$ cat src/rtl/raster_pkg.sv
// Shared types and defaults for the FAST candidate raster scanner.
package raster_pkg;

  typedef enum logic [1:0] {
    IDLE = 2'd0,
    LOAD = 2'd1,
    SCAN = 2'd2,
    DONE = 2'd3
  } scan_state_t;

  localparam int unsigned DEFAULT_BORDER = 3;

endpackage

$ cat src/rtl/scan_axis_counter.sv
// One coordinate axis: loadable up/down index counter with terminal detect.
module scan_axis_counter #(
  parameter int unsigned W = 10
) (
  input  logic         clk,
  input  logic         n_rst,
  input  logic         load,
  input  logic [W-1:0] load_val,
  input  logic         step,
  input  logic         dir,
  input  logic [W-1:0] max_val,
  input  logic [W-1:0] min_val,
  output logic [W-1:0] value,
  output logic         at_end
);

  logic [W-1:0] value_q;

  // Load has priority over step; dir=1 counts down.
  always_ff @(posedge clk or negedge n_rst) begin
    if (!n_rst) begin
      value_q <= '0;
    end else if (load) begin
      value_q <= load_val;
    end else if (step) begin
      value_q <= dir ? (value_q - W'(1)) : (value_q + W'(1));
    end
  end

  assign value  = value_q;
  assign at_end = dir ? (value_q == min_val) : (value_q == max_val);

endmodule

$ cat src/rtl/raster_scan_ctrl.sv
// Raster scan front-end for the FAST detector: walks the image interior
// (BORDER margin excluded) and hands out one (x,y) per valid/ready handshake.
// Build option: define SERPENTINE_EN to reverse x direction on odd rows.
module raster_scan_ctrl
  import raster_pkg::*;
#(
  parameter int unsigned X_W    = 10,
  parameter int unsigned Y_W    = 10,
  parameter int unsigned BORDER = DEFAULT_BORDER
) (
  input  logic           clk,
  input  logic           n_rst,
  input  logic           start,
  input  logic           abort,
  input  logic [X_W-1:0] img_width,
  input  logic [Y_W-1:0] img_height,
  input  logic           coord_ready,
  output logic           coord_valid,
  output logic [X_W-1:0] coord_x,
  output logic [Y_W-1:0] coord_y,
  output logic           row_start,
  output logic           last,
  output logic           busy,
  output logic           done,
  output logic           cfg_err
);

  localparam int unsigned MIN_DIM = 2 * BORDER + 1;
  localparam logic [X_W-1:0] X_MIN = X_W'(BORDER);
  localparam logic [Y_W-1:0] Y_MIN = Y_W'(BORDER);

  scan_state_t    state_q, state_d;
  logic [X_W-1:0] w_q, w_d, x_max_q, x_max_d;
  logic [Y_W-1:0] h_q, h_d, y_max_q, y_max_d;
  logic           dir_q, dir_d;
  logic           cfg_err_q, cfg_err_d;
  logic           valid_q, busy_q, done_q;

  logic [X_W-1:0] x_val;
  logic [Y_W-1:0] y_val;
  logic           x_at_end, y_at_end, x_at_start;
  logic           x_load, x_step, y_load, y_step;
  logic           hs, last_c, too_small;

  scan_axis_counter #(.W(X_W)) u_x_cnt (
    .clk      (clk),
    .n_rst    (n_rst),
    .load     (x_load),
    .load_val (X_MIN),
    .step     (x_step),
    .dir      (dir_q),
    .max_val  (x_max_q),
    .min_val  (X_MIN),
    .value    (x_val),
    .at_end   (x_at_end)
  );

  scan_axis_counter #(.W(Y_W)) u_y_cnt (
    .clk      (clk),
    .n_rst    (n_rst),
    .load     (y_load),
    .load_val (Y_MIN),
    .step     (y_step),
    .dir      (1'b0),
    .max_val  (y_max_q),
    .min_val  (Y_MIN),
    .value    (y_val),
    .at_end   (y_at_end)
  );

  assign hs         = valid_q && coord_ready;
  assign last_c     = x_at_end && y_at_end;
  assign x_at_start = dir_q ? (x_val == x_max_q) : (x_val == X_MIN);
  assign too_small  = (w_q < X_W'(MIN_DIM)) || (h_q < Y_W'(MIN_DIM));

  // Next-state and counter control; abort overrides everything at the end.
  always_comb begin
    state_d   = state_q;
    w_d       = w_q;
    h_d       = h_q;
    x_max_d   = x_max_q;
    y_max_d   = y_max_q;
    dir_d     = dir_q;
    cfg_err_d = cfg_err_q;
    x_load    = 1'b0;
    x_step    = 1'b0;
    y_load    = 1'b0;
    y_step    = 1'b0;

    case (state_q)
      IDLE: begin
        if (start && !abort) begin
          w_d       = img_width;
          h_d       = img_height;
          cfg_err_d = 1'b0;
          state_d   = LOAD;
        end
      end
      LOAD: begin
        x_max_d = w_q - X_W'(BORDER + 1);
        y_max_d = h_q - Y_W'(BORDER + 1);
        x_load  = 1'b1;
        y_load  = 1'b1;
        dir_d   = 1'b0;
        if (too_small) begin
          cfg_err_d = 1'b1;
          state_d   = DONE;
        end else begin
          state_d = SCAN;
        end
      end
      SCAN: begin
        if (hs) begin
          if (last_c) begin
            state_d = DONE;
          end else if (x_at_end) begin
            y_step = 1'b1;
`ifdef SERPENTINE_EN
            dir_d  = ~dir_q;
`else
            x_load = 1'b1;
`endif
          end else begin
            x_step = 1'b1;
          end
        end
      end
      DONE: begin
        state_d = IDLE;
      end
      default: begin
        state_d = IDLE;
      end
    endcase

    if (abort && (state_q == LOAD || state_q == SCAN)) begin
      state_d   = IDLE;
      cfg_err_d = cfg_err_q;
      x_load    = 1'b0;
      x_step    = 1'b0;
      y_load    = 1'b0;
      y_step    = 1'b0;
    end
  end

  // State, latched configuration and registered status outputs.
  always_ff @(posedge clk or negedge n_rst) begin
    if (!n_rst) begin
      state_q   <= IDLE;
      w_q       <= '0;
      h_q       <= '0;
      x_max_q   <= '0;
      y_max_q   <= '0;
      dir_q     <= 1'b0;
      cfg_err_q <= 1'b0;
      valid_q   <= 1'b0;
      busy_q    <= 1'b0;
      done_q    <= 1'b0;
    end else begin
      state_q   <= state_d;
      w_q       <= w_d;
      h_q       <= h_d;
      x_max_q   <= x_max_d;
      y_max_q   <= y_max_d;
      dir_q     <= dir_d;
      cfg_err_q <= cfg_err_d;
      valid_q   <= (state_d == SCAN);
      busy_q    <= (state_d == LOAD) || (state_d == SCAN);
      done_q    <= (state_d == DONE);
    end
  end

  assign coord_valid = valid_q;
  assign coord_x     = x_val;
  assign coord_y     = y_val;
  assign row_start   = valid_q && x_at_start;
  assign last        = valid_q && last_c;
  assign busy        = busy_q;
  assign done        = done_q;
  assign cfg_err     = cfg_err_q;

endmodule

$ cat config.mk
export PLATFORM = asap7
export DESIGN_NAME = raster_scan_ctrl
export DESIGN_NICKNAME = d
export VERILOG_FILES = /design/src/rtl/raster_pkg.sv /design/src/rtl/scan_axis_counter.sv /design/src/rtl/raster_scan_ctrl.sv
export SDC_FILE = /design/constraint.sdc
export NUM_CORES = 1
export LEC_CHECK = 0
export BUFFER_PORTS_ARGS = -buffer_cell BUFx4_ASAP7_75t_R
export CAP_MARGIN = 20
export CELL_PAD_IN_SITES_DETAIL_PLACEMENT = 0
export CELL_PAD_IN_SITES_GLOBAL_PLACEMENT = 1
export CORE_MARGIN = 1
export CORE_UTILIZATION = 49
export CORNER = BC
export CTS_BUF_LIST = BUFx4_ASAP7_75t_R BUFx8_ASAP7_75t_R
export DETAILED_ROUTE_END_ITERATION = 10
export GPL_TIMING_DRIVEN = 0
export PLACE_DENSITY = 0.85
export SYNTH_ARGS = -nofsm -noshare
export SYNTH_HDL_FRONTEND = slang
export SYNTH_SLANG_ARGS = --single-unit
$ cat constraint.sdc
# times in ps, capacitances in fF
create_clock -name clk -period 235 [get_ports clk]
set_clock_uncertainty 5 [all_clocks]
set_input_delay 23.5 -clock clk [delete_from_list [all_inputs] [get_ports clk]]
set_output_delay 23.5 -clock clk [all_outputs]
set_load 5 [all_outputs]
---- Word-level counts from Yosys, hierarchy flattened ----
Index checks and enable logic that the tools add are counted.
word-level totals
  logic and storage cells ................. 72
  input bits .............................. 25
  bits in registers ....................... 66
operators by class
  $add $sub $neg .......................... 4
  order comparisons ....................... 2
  equality and inequality tests ........... 11
  bitwise logic cells ..................... 1
  reduce and logical (&&, ||, !) cells .... 16
  multiplexer cells ....................... 27
operators by type and width
  cell                                                  number
  2-to-1 mux 10 bit                                     4
  adder 10 x 1 -> 10 bit, second input constant         2
  equality test 10 bit                                  2
  < comparator 10 x 3 -> 1 bit, second input constant   2
  subtractor 10 x 3 -> 10 bit, second input constant    2
  2-to-1 mux 1 bit                                      16
  equality test 10 x 2 -> 1 bit, second input constant  1
  equality test 2 bit, second input constant            4
  2-to-1 mux 2 bit                                      4
  one-hot mux 2 bit (4 select lines)                    1
  logical AND 1 bit                                     6
  nonzero test 2 bit                                    3
  equality test 2 x 1 -> 1 bit, second input constant   2
  inequality test 2 bit, second input constant          2
  one-hot mux 1 bit (2 select lines)                    2
  AND reduction 4 bit                                   1
  logical OR 1 bit                                      3
  zero test 2 bit                                       1
  AND reduction 2 bit                                   1
  zero test 1 bit                                       1
  NOT 1 bit                                             1

---- Logic depth before layout (Yosys ltp) ----
Gate-level depths: netlist (run 1).
  word-level depth ........................ 8
  mapped depth ............................ 9
  depth with buffers taken out ............ 6

---- Hierarchy ----
From an unflattened synthesis (run 1), not the netlist that was laid out.
unflattened totals
  cells, all modules ...................... 476
  area total of the unflattened synthesis .. 65.114 um^2
by module, submodules not included
  module             cells each  times used  sequential area each (um^2)  area each (um^2)
  raster_scan_ctrl   226         1           17.438                       33.097
  scan_axis_counter  125         2           3.791                        16.009

---- Worst setup path before layout (run 1) ----
Ideal clock, no wire load.
  path kind ............................... reg2reg
  start ................................... register u_x_cnt.value_q[9] (netlist: u_x_cnt.value[9])
  end ..................................... register u_y_cnt.value_q[9] (netlist: u_y_cnt.value[9])
  stages on the path, launching flop included .. 7
  slack ................................... 8.5 ps
  arrival ................................. 206.7 ps
  required time ........................... 215.2 ps
  path through ............................ DFFASRHQNx1 XOR2x2 OR4x1 OR3x1 OR5x1 OAI21x1 AND3x2
between the ends
  cells in the longest elaborated chain, start to end .. 7
  elaborated cells on any way between the ends .. 8
  those cells by class .................... 1 x eq/ne; 5 x mux; 2 x reduce/logical
ends and longest elaborated chain
  element                                                line                                             text
  start: declaration                                     scan_axis_counter.sv:17                          logic [W-1:0] value_q;
  start signal: assignment                               scan_axis_counter.sv:24                          value_q <= load_val;
  start signal: assignment                               scan_axis_counter.sv:26                          value_q <= dir ? (value_q - W'(1)) : (value_q + W'(1));
  equality test 10 bit (*)                               scan_axis_counter.sv:31                          assign at_end = dir ? (value_q == min_val) : (value_q == max_val);
  2-to-1 mux 1 bit or logical AND 1 bit (tied branches)  raster_scan_ctrl.sv:116, raster_scan_ctrl.sv:72
  2-to-1 mux 1 bit (*)                                   raster_scan_ctrl.sv:114                          if (last_c) begin
  2-to-1 mux 1 bit (*)                                   raster_scan_ctrl.sv:113                          if (hs) begin
  2-to-1 mux 1 bit (*)                                   raster_scan_ctrl.sv:90                           case (state_q)
  2-to-1 mux 1 bit (*)                                   raster_scan_ctrl.sv:136                          if (abort && (state_q == LOAD || state_q == SCAN)) begin
  nonzero test 2 bit (no line) (*)                       --
  end signal: assignment                                 scan_axis_counter.sv:24
  end signal: assignment                                 scan_axis_counter.sv:26
  end: declaration                                       scan_axis_counter.sv:17
Mark *: on every way between the ends. The rest lies on a longest branch, timed or not.
A chain may end at the register's enable or synchronous reset.

---- Final worst setup path (run 1) ----
  start ................................... register u_y_cnt.value_q[2] (netlist: u_y_cnt.value[2])
  end ..................................... output last
between the ends
  cells in the longest elaborated chain, start to end .. 3
ends and longest elaborated chain
  element               line                     text
  equality test 10 bit  scan_axis_counter.sv:31
  logical AND 1 bit     raster_scan_ctrl.sv:72   assign last_c = x_at_end && y_at_end;
  logical AND 1 bit     raster_scan_ctrl.sv:177  assign last = valid_q && last_c;
  end: declaration      raster_scan_ctrl.sv:22   output logic last,
No other way between the ends.

==> qor.csv, run 1 <==
stage,metric,value,unit
run_status,result of the run,"finished, violations left",
run_status,violations in the final reports,negative setup slack,
setup_path,gate family responsible for the most delay along the worst path,simple AND/OR/NAND/NOR gates,
detailed_routing,amount of wire on M3 after detailed routing,499,µm
setup_path,type of element capturing the critical path,primary output,
setup_path,source of the worst register-to-register timing path,u_y_cnt.value[7]$_DFFE_PN0P_,
cells_and_area,diode insertion count for antenna repair,0,
grt,total global routing track utilization,0.0830,
clocking,CTS buffer count,9,
clocking,CTS clock-pin slew for the worst setup and hold paths,15,ps
cells_and_area,"non-filler cells, final",623,
timing,transition time of the tightest slew-check pin,132,ps
detailed_routing,average wire length per cell after detail routing,1.61,µm
clocking,insertion delay of the later-clocked pin in the worst-skew pair,46,ps
run,max-capacitance violation count,0,
setup_path,r2r worst-path depth,7,
grt,via count of the first global-routing pass,3487,
detailed_routing,count of nets left with antenna violations after detail routing,0,
detailed_routing,DR DRC count,0,
setup_path,Worst EP arrival,210,ps
setup_path,number of stages on the worst setup path,5,
cells_and_area,utilization after layout,0.665,
logic_synthesis,most area-hungry cell type in the Yosys netlist,DFFASRHQNx1,
clocking,clock buffer depth,2,
placement,Placed Cells,539,
clocking,clock tree from TritonCTS,built,
detailed_routing,sum of routed wire length over all layers,1.00,mm
setup_path,capture instance of the worst register-to-register path,u_y_cnt.value[9]$_DFFE_PN0P_,
detailed_routing,Pre-antenna DRT Iters,3,
floorplanning,starting density of the core,0.499,
placement,area of placed instances,63.2,µm²
timing,hold violation count in the final report,0,
logic_synthesis,top cells by area in the synthesized netlist,"DFFASRHQNx1 (47%), XNOR2x2 (6.3%), XOR2x2 (4.5%)",
logic_synthesis,portion of the post-synthesis area used by sequential elements,0.472,
floorplanning,CORE AREA,106,µm²
timing,Peak Freq,4190,MHz
logic_synthesis,top cell type's share of synthesized area,0.472,
detailed_routing,Top Layer Used,M5,
pwr,leakage power,41.4,nW
pwr,peak supply drop,0.00814,V
grt,maximum number of pins on one net before global-route repair,67,
pwr,post-layout power,2.14,mW
setup_path,setup slack of the worst register-to-register path,0.6,ps
placement,IO Port Bufs,50,
cells_and_area,layout-stage area growth over the synthesis result,33.3,%
cells_and_area,area used by sequential logic in the layout,25.0,µm²
timing,Total Negative Setup Slacks,-3.50,ps
worst_hold_path,path category of the worst min-delay check,in -> async,
timing,Rel. slew slack,0.588,
floorplanning,standard-cell row count,38,
timing,Final Setup Violations,1,
grt,first-pass GRT wire length,1.63,mm
detailed_routing,M2 Routed Length,398,µm
logic_synthesis,most instantiated library cell after synthesis,DFFASRHQNx1,
detailed_routing,average vias per placed instance,5.97,
cells_and_area,number of filler instances in the final layout,576,
logic_synthesis,Post-synth ARST share,1.00,
setup_path,maximum single-stage delay on the critical path,53,ps
detailed_routing,wire length on M4,79,µm
placement,RD Place Congestion,0.515,
setup_path,critical path capture point,last,
setup_path,cell with the largest stage delay on the worst path,DFFASRHQNx1,
logic_synthesis,cell types with the highest counts after synthesis,"DFFASRHQNx1 (66), INVx1 (32), AO21x1 (26), NAND2x1 (26)",
clocking,depth of the CTS H-tree,3,
floorplanning,die span in x,12.4,µm
floorplanning,die height,12.4,µm
logic_synthesis,cell area after synthesis,53.0,µm²
logic_synthesis,library cells used by synthesis,33,
logic_synthesis,post-synthesis register bit count,66,
setup_path,maximum fanout count along the critical path,4,
timing,Min Hold Slack,1.14,ps
pwr,Power Dens Cells,30200,mW/mm²
placement,worst slack after detailed placement,-4.20,ps
setup_path,launching element type of the critical path,flop,
grt,aggregate global routing overflow,0,
cells_and_area,area used by multi-input combinational logic,25.7,µm²
cells_and_area,"Design Area, Final",70.7,µm²
logic_synthesis,top_reg_cell synth,DFFASRHQNx1,
setup_path,critical path type,reg -> out,
timing,worst-case setup margin in the final layout,-3.50,ps
setup_path,Buf/Inv on CP,1,
timing,clock period minus final worst setup slack,239,ps
logic_synthesis,Mapped Cells,348,
setup_path,launching instance or port of the critical path,u_y_cnt.value[2]$_DFFE_PN0P_,
detailed_routing,routed via count,3717,
timing,Slew Limit Fails,0,
placement,placed wire-length estimate after detailed placement,716,µm
timing,period utilisation layout,1.01,
setup_path,list of cells traversed by the critical path,"XOR2x2, OR4x2, NOR3x2, AND3x4, BUFx6f",
detailed_routing,DRC marker count from the first detailed-route iteration,52,
floorplanning,die area,154,µm²
logic_synthesis,post-synthesis area per instance,0.152,µm²
cells_and_area,"Net count, final",568,
timing,unrepaired setup endpoints after global routing,true,
clocking,Clock Root Buffer,BUFx4,
logic_synthesis,Yosys warnings,1,
clocking,number of clock sinks,66,
floorplanning,I/O pin total,51,
cells_and_area,share of final-layout standard cells stronger than drive strength 1,0.437,
setup_path,Critical Path RT,207,ps
timing repair:
action / CTS / global route
endpoints found under the hold margin: 48 / 14
gates cloned: 0 / 2
pin swaps: 7 / 12
endpoints found under the setup margin: 9 / 13
hold buffers: 27 / 14
setup buffers: 13 / 14
resized for setup: 6 / 5
placed cells by master (no fill, tap or decap), drive strengths merged, types with 7 or more instances in the layout:
cell type and count:
OR3 17, BUF 145, INV 35, OR4 7
NAND2 26, DFFASRHQN 66, XNOR2 22, OA21 20
AND2 14, AO21 26, OAI21 11, XOR2 17
NOR2 21, TIEHI 66, AND3 22
flip-flops by register name (all words and copies together), names as in the netlist:
name           count
x_max_q           10
h_q               10
busy               1
state_q            2
w_q               10
coord_valid        1
u_y_cnt.value     10
y_max_q           10
cfg_err            1
u_x_cnt.value     10
done               1
worst min-delay path by stage:
| stage | startpoint | endpoint | depth (start not counted) |
|---|---|---|---|
| finish | n_rst | u_y_cnt.value[4]$_DFFE_PN0P_ | 2 |
| global route | img_width[2] | w_q[2]$_DFFE_PN0P_ | 3 |
| CTS | img_height[3] | h_q[3]$_DFFE_PN0P_ | 3 |
| detailed placement | abort | state_q[0]$_DFF_PN0_ | 2 |
| global placement | abort | state_q[0]$_DFF_PN0_ | 2 |
| floorplan | n_rst | busy$_DFF_PN0_ | 0 |
report_power, final:
group	internal [mW]	switching, mW	leakage (nW)
clock	0.135	0.148	1.10
combinational	0.605	0.461	32.8
sequential	0.615	0.172	7.52
total	1.35	0.781	41.4
worst register-to-register path, delay by kind of cell (launching register included):
kind,cells,stage delay (ps)
and+or+nand+nor,4,103
buffers and inverters,1,17
DFF,1,53
xor gates and xnor gates,1,30
AOI/OAI and AO/OA,1,13
cell families (layout without fill, tap and decap cells):
family	after synthesis	count (layout)	share of synthesized area
other	1	66	0.000825
buffers and inverters	46	180	0.0514
xor gates and xnor gates	39	39	0.119
DFF	66	66	0.472
and+or+nand+nor	126	126	0.223
AOI/OAI and AO/OA	70	70	0.134
routing by layer:
metal	vias up	GRT usage
M1	1483	-
M2	2056	0.185
M3	154	0.166
M4	24	0.0282
M5	0	0.0305
M6	0	0
M7	-	0
layout make-up:
type | instances | area share
Tie cell | 66 | 0.0408
Clock inverter | 3 | 0.00268
Tap cell | 76 | 0.0313
Clock buffer | 12 | 0.0184
Inverter | 32 | 0.0198
Timing Repair Buffer | 120 | 0.152
Multi-Input combinational cell | 235 | 0.364
Buffer | 13 | 0.0175
Sequential cell | 66 | 0.354
Power figures use the tool's default switching activity.
==> run 2: changes to the inputs <==
--- a/config.mk
+++ b/config.mk
@@ -15,7 +15,7 @@
 export CTS_BUF_LIST = BUFx4_ASAP7_75t_R BUFx8_ASAP7_75t_R
 export DETAILED_ROUTE_END_ITERATION = 10
 export GPL_TIMING_DRIVEN = 0
-export PLACE_DENSITY = 0.85
+export PLACE_DENSITY_LB_ADDON = 0.15
 export SYNTH_ARGS = -nofsm -noshare
 export SYNTH_HDL_FRONTEND = slang
 export SYNTH_SLANG_ARGS = --single-unit
==> run 2 against run 1 <==
- the flow finishes with violations (negative hold slack, negative setup slack)
- global-route usage is essentially flat
- combinational power hardly changed
- fmax is 0.13% higher
- first-iteration DRC count increased by 110%
- flip-flop and latch count unchanged
- clock-buffer cell count did not move
- critical path type unchanged
- largest power group unchanged
- highest routed layer unchanged
==> qor.csv, run 2 (same netlist as run 1, synthesis figures left out) <==
stage,metric,value,unit,change
run_status,result of the run,"finished, violations left",,unchanged
run_status,violations in the final reports,"negative hold slack, negative setup slack",,was negative setup slack
clocking,clock buffer depth,2,,unchanged
worst_hold_path,path category of the worst min-delay check,in -> async,,unchanged
setup_path,cell with the largest stage delay on the worst path,DFFASRHQNx1,,unchanged
grt,maximum number of pins on one net before global-route repair,67,,unchanged
placement,worst slack after detailed placement,-5.21,ps,was -4.20 ps
floorplanning,die span in x,12.4,µm,unchanged
floorplanning,standard-cell row count,38,,unchanged
detailed_routing,routed via count,3781,,"was 3,717"
clocking,CTS buffer count,9,,unchanged
clocking,clock tree from TritonCTS,built,,unchanged
pwr,peak supply drop,0.00898,V,was 0.00814 V
floorplanning,CORE AREA,106,µm²,unchanged
timing,Slew Limit Fails,0,,unchanged
cells_and_area,layout-stage area growth over the synthesis result,33.7,%,was 33.3%
grt,first-pass GRT wire length,1.61,mm,was 1.63 mm
clocking,Clock Root Buffer,BUFx4,,unchanged
placement,Placed Cells,539,,unchanged
clocking,number of clock sinks,66,,unchanged
pwr,net switching power of the design,0.781,mW,about the same
timing,worst-case setup margin in the final layout,-3.18,ps,was -3.50 ps
detailed_routing,average vias per placed instance,6.01,,was 5.97
floorplanning,die height,12.4,µm,unchanged
setup_path,Worst EP arrival,210,ps,about the same
timing,Peak Freq,4200,MHz,was 4190 MHz
clocking,insertion delay of the later-clocked pin in the worst-skew pair,46,ps,about the same
pwr,switching part of the total,0.363,,was 0.366
setup_path,maximum single-stage delay on the critical path,49,ps,was 53 ps
timing,hold violation count in the final report,3,,was 0
pwr,Power Dens Cells,30400,mW/mm²,"was 30,200 mW/mm²"
detailed_routing,Pre-antenna DRT Iters,4,,was 3
placement,placed wire-length estimate after detailed placement,712,µm,was 716 µm
pwr,sequential power share,0.364,,was 0.368
placement,IO Port Bufs,50,,unchanged
detailed_routing,DRC marker count from the first detailed-route iteration,108,,was 52
placement,RD Place Congestion,0.521,,was 0.515
setup_path,Critical Path RT,207,ps,about the same
run,max-capacitance violation count,0,,unchanged
timing,Rel. slew slack,0.574,,was 0.588
detailed_routing,count of nets left with antenna violations after detail routing,0,,unchanged
cells_and_area,number of filler instances in the final layout,563,,was 576
timing,Min Hold Slack,-1.81,ps,was 1.14 ps
timing,Final Setup Violations,2,,was 1
cells_and_area,"non-filler cells, final",629,,was 623
setup_path,launching element type of the critical path,flop,,unchanged
floorplanning,die area,154,µm²,unchanged
cells_and_area,"commonest cells after routing, fill and taps aside","DFFASRHQNx1 (66), TIEHIx1 (66), BUFx4 (59)",,unchanged
setup_path,list of cells traversed by the critical path,"XOR2x2, OR4x1, NOR3x2, AND3x1, BUFx6f",,"was XOR2x2, OR4x2, NOR3x2, AND3x4, BUFx6f"
grt,via count of the first global-routing pass,3404,,"was 3,487"
pwr,leakage power,41.9,nW,was 41.4 nW
setup_path,setup slack of the worst register-to-register path,-0.04,ps,was 0.6 ps
setup_path,maximum fanout count along the critical path,5,,was 4
floorplanning,I/O pin total,51,,unchanged
floorplanning,starting density of the core,0.499,,unchanged
cells_and_area,"Net count, final",574,,was 568
timing,unrepaired setup endpoints after global routing,true,,unchanged
timing,period utilisation layout,1.01,,about the same
grt,aggregate global routing overflow,0,,unchanged
pwr,power share of the combinational group,0.506,,was 0.499
detailed_routing,sum of routed wire length over all layers,1.02,mm,was 1.00 mm
timing,transition time of the tightest slew-check pin,136,ps,was 132 ps
cells_and_area,share of final-layout standard cells stronger than drive strength 1,0.439,,was 0.437
cells_and_area,diode insertion count for antenna repair,0,,unchanged
clocking,depth of the CTS H-tree,3,,unchanged
clocking,CTS clock-pin slew for the worst setup and hold paths,17,ps,was 15 ps
pwr,internal portion of total power,1.37,mW,was 1.35 mW
pwr,share of power burned in the clock network,0.130,,was 0.132
grt,total global routing track utilization,0.0826,,was 0.0830
setup_path,critical path type,reg -> out,,unchanged
detailed_routing,DR DRC count,0,,unchanged
setup_path,type of element capturing the critical path,primary output,,unchanged
timing,clock period minus final worst setup slack,238,ps,was 239 ps
detailed_routing,average wire length per cell after detail routing,1.62,µm,was 1.61 µm
==> run 2: cell types whose count changed in the layout (fill, tap and decap cells not counted), sizes merged <==
cell / previous run / this run
BUF: 145 / 151
==> run 2: per-layer routing <==
layer,part of all wire,vias up,track usage,routed length (µm)
M2,0.40,2072,0.199,413
M4,0.090,28,0.0329,92
M1,-,1494,-,-
M3,0.48,187,0.154,493
M5,0.021,0,0.0229,21
M7,0,-,0,0
M6,0,0,0,0
==> run 2: repair_timing <==
action                                  in CTS  in global routing
setup buffers                               24                 11
pin swaps                                    8                  9
endpoints found under the setup margin      10                 17
cloned                                       0                  1
hold endpoints to repair                    59                 17
gates resized for setup                      6                  1
hold buffers                                23                 17
==> run 2: layout make-up <==
cell class / count / area (µm²) / share of cell area
well taps: 76 / 2.22 / 0.0312
multi-input cells: 235 / 25.4 / 0.359
flip-flops and latches: 66 / 25.0 / 0.353
plain buffers: 13 / 1.24 / 0.0175
tie cells: 66 / 2.89 / 0.0407
repair buffers: 126 / 11.2 / 0.158
clock inverters: 3 / 0.190 / 0.00267
inverters: 32 / 1.40 / 0.0197
clock buffers: 12 / 1.30 / 0.0183
==> run 2: critical path, delay by kind of cell (launching register included) <==
family / cells / cell delay, ps
DFF: 1 / 49
xor gates and xnor gates: 1 / 24
buffers and inverters: 1 / 16
and+or+nand+nor: 3 / 74
==> run 2: worst paths after layout <==
kind / startpoint / end / cells after the start
setup reg to reg: u_y_cnt.value[4]$_DFFE_PN0P_ / u_y_cnt.value[9]$_DFFE_PN0P_ / 7
hold / removal: n_rst / u_y_cnt.value[4]$_DFFE_PN0P_ / 2
setup / recovery: u_y_cnt.value[9]$_DFFE_PN0P_ / last / 5
max in group asynchronous: n_rst / w_q[2]$_DFFE_PN0P_ / 2
hold reg to reg: x_max_q[5]$_DFFE_PN0P_ / x_max_q[5]$_DFFE_PN0P_ / 1
min in group clk: img_width[9] / w_q[9]$_DFFE_PN0P_ / 3
==> run 2: through the flow <==
step | total power, mW | hold slack, ps | cell area, µm² | TNS, ps | utilization
2_1_floorplan | 1.67 | 1.60 | 55.9 | 0 | -
3_3_place_gp | 1.81 | 33.8 | 63.2 | -2.77 | 0.594
3_5_place_dp | 1.82 | 34.4 | 63.2 | -13.7 | 0.594
4_1_cts | 2.13 | 0.318 | 68.6 | -6.49 | 0.645
5_1_grt | 2.24 | 0.0608 | 70.9 | -15.2 | 0.667
6_report | 2.15 | -1.81 | 70.9 | -3.22 | 0.667
==> run 2: power by group through the flow <==
stage | sequential, mW | combinational [mW] | clock (mW)
finish | 0.785 | 1.09 | 0.280
global placement | 0.803 | 1.01 | 0
CTS | 0.787 | 1.06 | 0.283
global route | 0.797 | 1.14 | 0.300
detailed placement | 0.805 | 1.01 | 0
floorplan | 0.780 | 0.891 | 0
==> run 3: changes to the inputs <==
--- a/config.mk
+++ b/config.mk
@@ -9,6 +9,7 @@
 export CAP_MARGIN = 20
 export CELL_PAD_IN_SITES_DETAIL_PLACEMENT = 0
 export CELL_PAD_IN_SITES_GLOBAL_PLACEMENT = 1
+export CORE_ASPECT_RATIO = 0.6
 export CORE_MARGIN = 1
 export CORE_UTILIZATION = 49
 export CORNER = BC
==> run 3 against run 2 <==
- the run ends with negative setup slack unresolved
- combinational power about the same
- clock power up 8.2%
- fmax is 0.13% lower
- global-route usage increased by 0.36 points
- wire length increased by 2.1%
- setup slack got worse by 0.31 ps
- critical path type unchanged
- utilization rose by 0.12 points
- die area grew 0.88%
==> qor.csv, run 3 (same netlist as run 1, synthesis figures left out) <==
stage,metric,value,unit,change
run_status,result of the run,"finished, violations left",,unchanged
run_status,violations in the final reports,negative setup slack,,"was negative hold slack, negative setup slack"
worst_hold_path,path category of the worst min-delay check,in -> async,,unchanged
cells_and_area,number of filler instances in the final layout,597,,was 563
detailed_routing,DRC marker count from the first detailed-route iteration,105,,was 108
floorplanning,I/O pin total,51,,unchanged
floorplanning,die area,155,µm²,was 154 µm²
detailed_routing,DR DRC count,0,,unchanged
setup_path,r2r worst-path depth,7,,unchanged
clocking,CTS buffer count,9,,unchanged
detailed_routing,average vias per placed instance,6.40,,was 6.01
floorplanning,standard-cell row count,29,,was 38
cells_and_area,area used by multi-input combinational logic,25.4,µm²,unchanged
pwr,peak supply drop,0.00698,V,was 0.00898 V
timing,worst-case setup margin in the final layout,-3.50,ps,was -3.18 ps
placement,RD Place Congestion,0.595,,was 0.521
cells_and_area,area used by sequential logic in the layout,25.0,µm²,unchanged
setup_path,critical path type,reg -> out,,unchanged
grt,total global routing track utilization,0.0862,,was 0.0826
setup_path,maximum fanout count along the critical path,2,,was 5
floorplanning,die span in x,15.4,µm,was 12.4 µm
pwr,Power Dens Cells,30900,mW/mm²,"was 30,400 mW/mm²"
clocking,CTS clock-pin slew for the worst setup and hold paths,19,ps,was 17 ps
cells_and_area,"non-filler cells, final",605,,was 629
cells_and_area,diode insertion count for antenna repair,0,,unchanged
floorplanning,die height,10.1,µm,was 12.4 µm
detailed_routing,sum of routed wire length over all layers,1.04,mm,was 1.02 mm
timing,transition time of the tightest slew-check pin,175,ps,was 136 ps
timing,period utilisation layout,1.01,,about the same
grt,via count of the first global-routing pass,3498,,"was 3,404"
setup_path,launching element type of the critical path,flop,,unchanged
cells_and_area,"commonest cells after routing, fill and taps aside","DFFASRHQNx1 (66), TIEHIx1 (66), BUFx4 (58)",,"was DFFASRHQNx1 (66), TIEHIx1 (66), BUFx4 (59)"
floorplanning,starting density of the core,0.506,,was 0.499
grt,first-pass GRT wire length,1.70,mm,was 1.61 mm
clocking,insertion delay of the later-clocked pin in the worst-skew pair,48,ps,was 46 ps
setup_path,type of element capturing the critical path,primary output,,unchanged
detailed_routing,count of nets left with antenna violations after detail routing,0,,unchanged
placement,worst slack after detailed placement,-4.98,ps,was -5.21 ps
timing,Min Hold Slack,2.09,ps,was -1.81 ps
setup_path,capture instance of the worst register-to-register path,u_y_cnt.value[9]$_DFFE_PN0P_,,unchanged
setup_path,Worst EP arrival,210,ps,about the same
timing,clock period minus final worst setup slack,238,ps,about the same
cells_and_area,share of final-layout standard cells stronger than drive strength 1,0.433,,was 0.439
run,max-capacitance violation count,0,,unchanged
detailed_routing,average wire length per cell after detail routing,1.72,µm,was 1.62 µm
clocking,number of clock sinks,66,,unchanged
timing,Final Setup Violations,1,,was 2
timing,Total Negative Setup Slacks,-3.50,ps,was -3.22 ps
setup_path,critical path capture point,last,,unchanged
detailed_routing,routed via count,3873,,"was 3,781"
setup_path,Critical Path RT,207,ps,about the same
detailed_routing,Pre-antenna DRT Iters,3,,was 4
clocking,Clock Root Buffer,BUFx4,,unchanged
setup_path,setup slack of the worst register-to-register path,0.8,ps,was -0.04 ps
timing,hold violation count in the final report,0,,was 3
timing,Rel. slew slack,0.453,,was 0.574
timing,unrepaired setup endpoints after global routing,true,,unchanged
clocking,clock tree from TritonCTS,built,,unchanged
grt,aggregate global routing overflow,0,,unchanged
grt,maximum number of pins on one net before global-route repair,67,,unchanged
pwr,leakage power,41.3,nW,was 41.9 nW
clocking,clock buffer depth,2,,unchanged
clocking,depth of the CTS H-tree,3,,unchanged
placement,placed wire-length estimate after detailed placement,749,µm,was 712 µm
cells_and_area,layout-stage area growth over the synthesis result,32.1,%,was 33.7%
floorplanning,CORE AREA,105,µm²,was 106 µm²
cells_and_area,utilization after layout,0.668,,was 0.667
setup_path,source of the worst register-to-register timing path,u_y_cnt.value[2]$_DFFE_PN0P_,,was u_y_cnt.value[4]$_DFFE_PN0P_
cells_and_area,"Net count, final",567,,was 574
placement,Placed Cells,521,,was 539
timing,Slew Limit Fails,0,,unchanged
timing,Peak Freq,4190,MHz,was 4200 MHz
placement,IO Port Bufs,50,,unchanged
setup_path,launching instance or port of the critical path,u_x_cnt.value[7]$_DFFE_PN0P_,,was u_y_cnt.value[9]$_DFFE_PN0P_
run 3: worst max-delay path: stages, from the launching register on:
cell and delay [ps]:
DFFASRHQNx1 44, BUFx6f 16, XOR2x2 18, OR4x1 31, NOR3x1 17, AND3x1 22
BUFx6f 15
run 3: final cells by class:
type / instances / share of cell area
repair buffers: 119 / 0.153
multi-input cells: 235 / 0.363
inverters: 32 / 0.0200
flip-flops and latches: 66 / 0.357
clock buffers: 12 / 0.0196
tie cells: 66 / 0.0412
clock inverters: 4 / 0.00437
plain buffers: 13 / 0.0177
well taps: 58 / 0.0241
run 3: what timing repair did:
| item | in CTS | in global routing |
|---|---|---|
| gates cloned | 0 | 1 |
| gates resized for setup | 7 | 2 |
| hold buffers | 42 | 2 |
| pin swaps | 7 | 8 |
| setup buffers | 18 | 6 |
| endpoints found under the setup margin | 18 | 12 |
| hold endpoints to repair | 53 | 6 |
run 3: worst min path at each step:
stage,end,cells past startpoint,start,slack (ps)
finish,cfg_err$_DFFE_PN0P_,3,n_rst,2
global route,cfg_err$_DFFE_PN0P_,3,n_rst,5
CTS,h_q[8]$_DFFE_PN0P_,3,img_height[8],0.4
detailed placement,state_q[0]$_DFF_PN0_,2,abort,35
global placement,state_q[0]$_DFF_PN0_,2,abort,34
floorplan,busy$_DFF_PN0_,0,n_rst,2
run 3: stage by stage:
step / instance area, µm² / power (mW)
2_1_floorplan: 55.9 / 1.67
3_3_place_gp: 62.7 / 1.81
3_5_place_dp: 62.7 / 1.83
4_1_cts: 69.2 / 2.16
5_1_grt: 70.0 / 2.24
6_report: 70.0 / 2.17
run 3: report_power, final:
part,switching (mW),internal [mW]
clock,0.156,0.148
sequential,0.178,0.614
combinational,0.466,0.604
run 3: layer usage:
layer | global-route usage | vias up | routed length (µm)
M5 | 0.0223 | 0 | 21
M2 | 0.218 | 2149 | 465
M6 | 0 | 0 | 0
M1 | - | 1480 | -
M3 | 0.151 | 216 | 463
M7 | 0 | - | 0
M4 | 0.0331 | 28 | 90
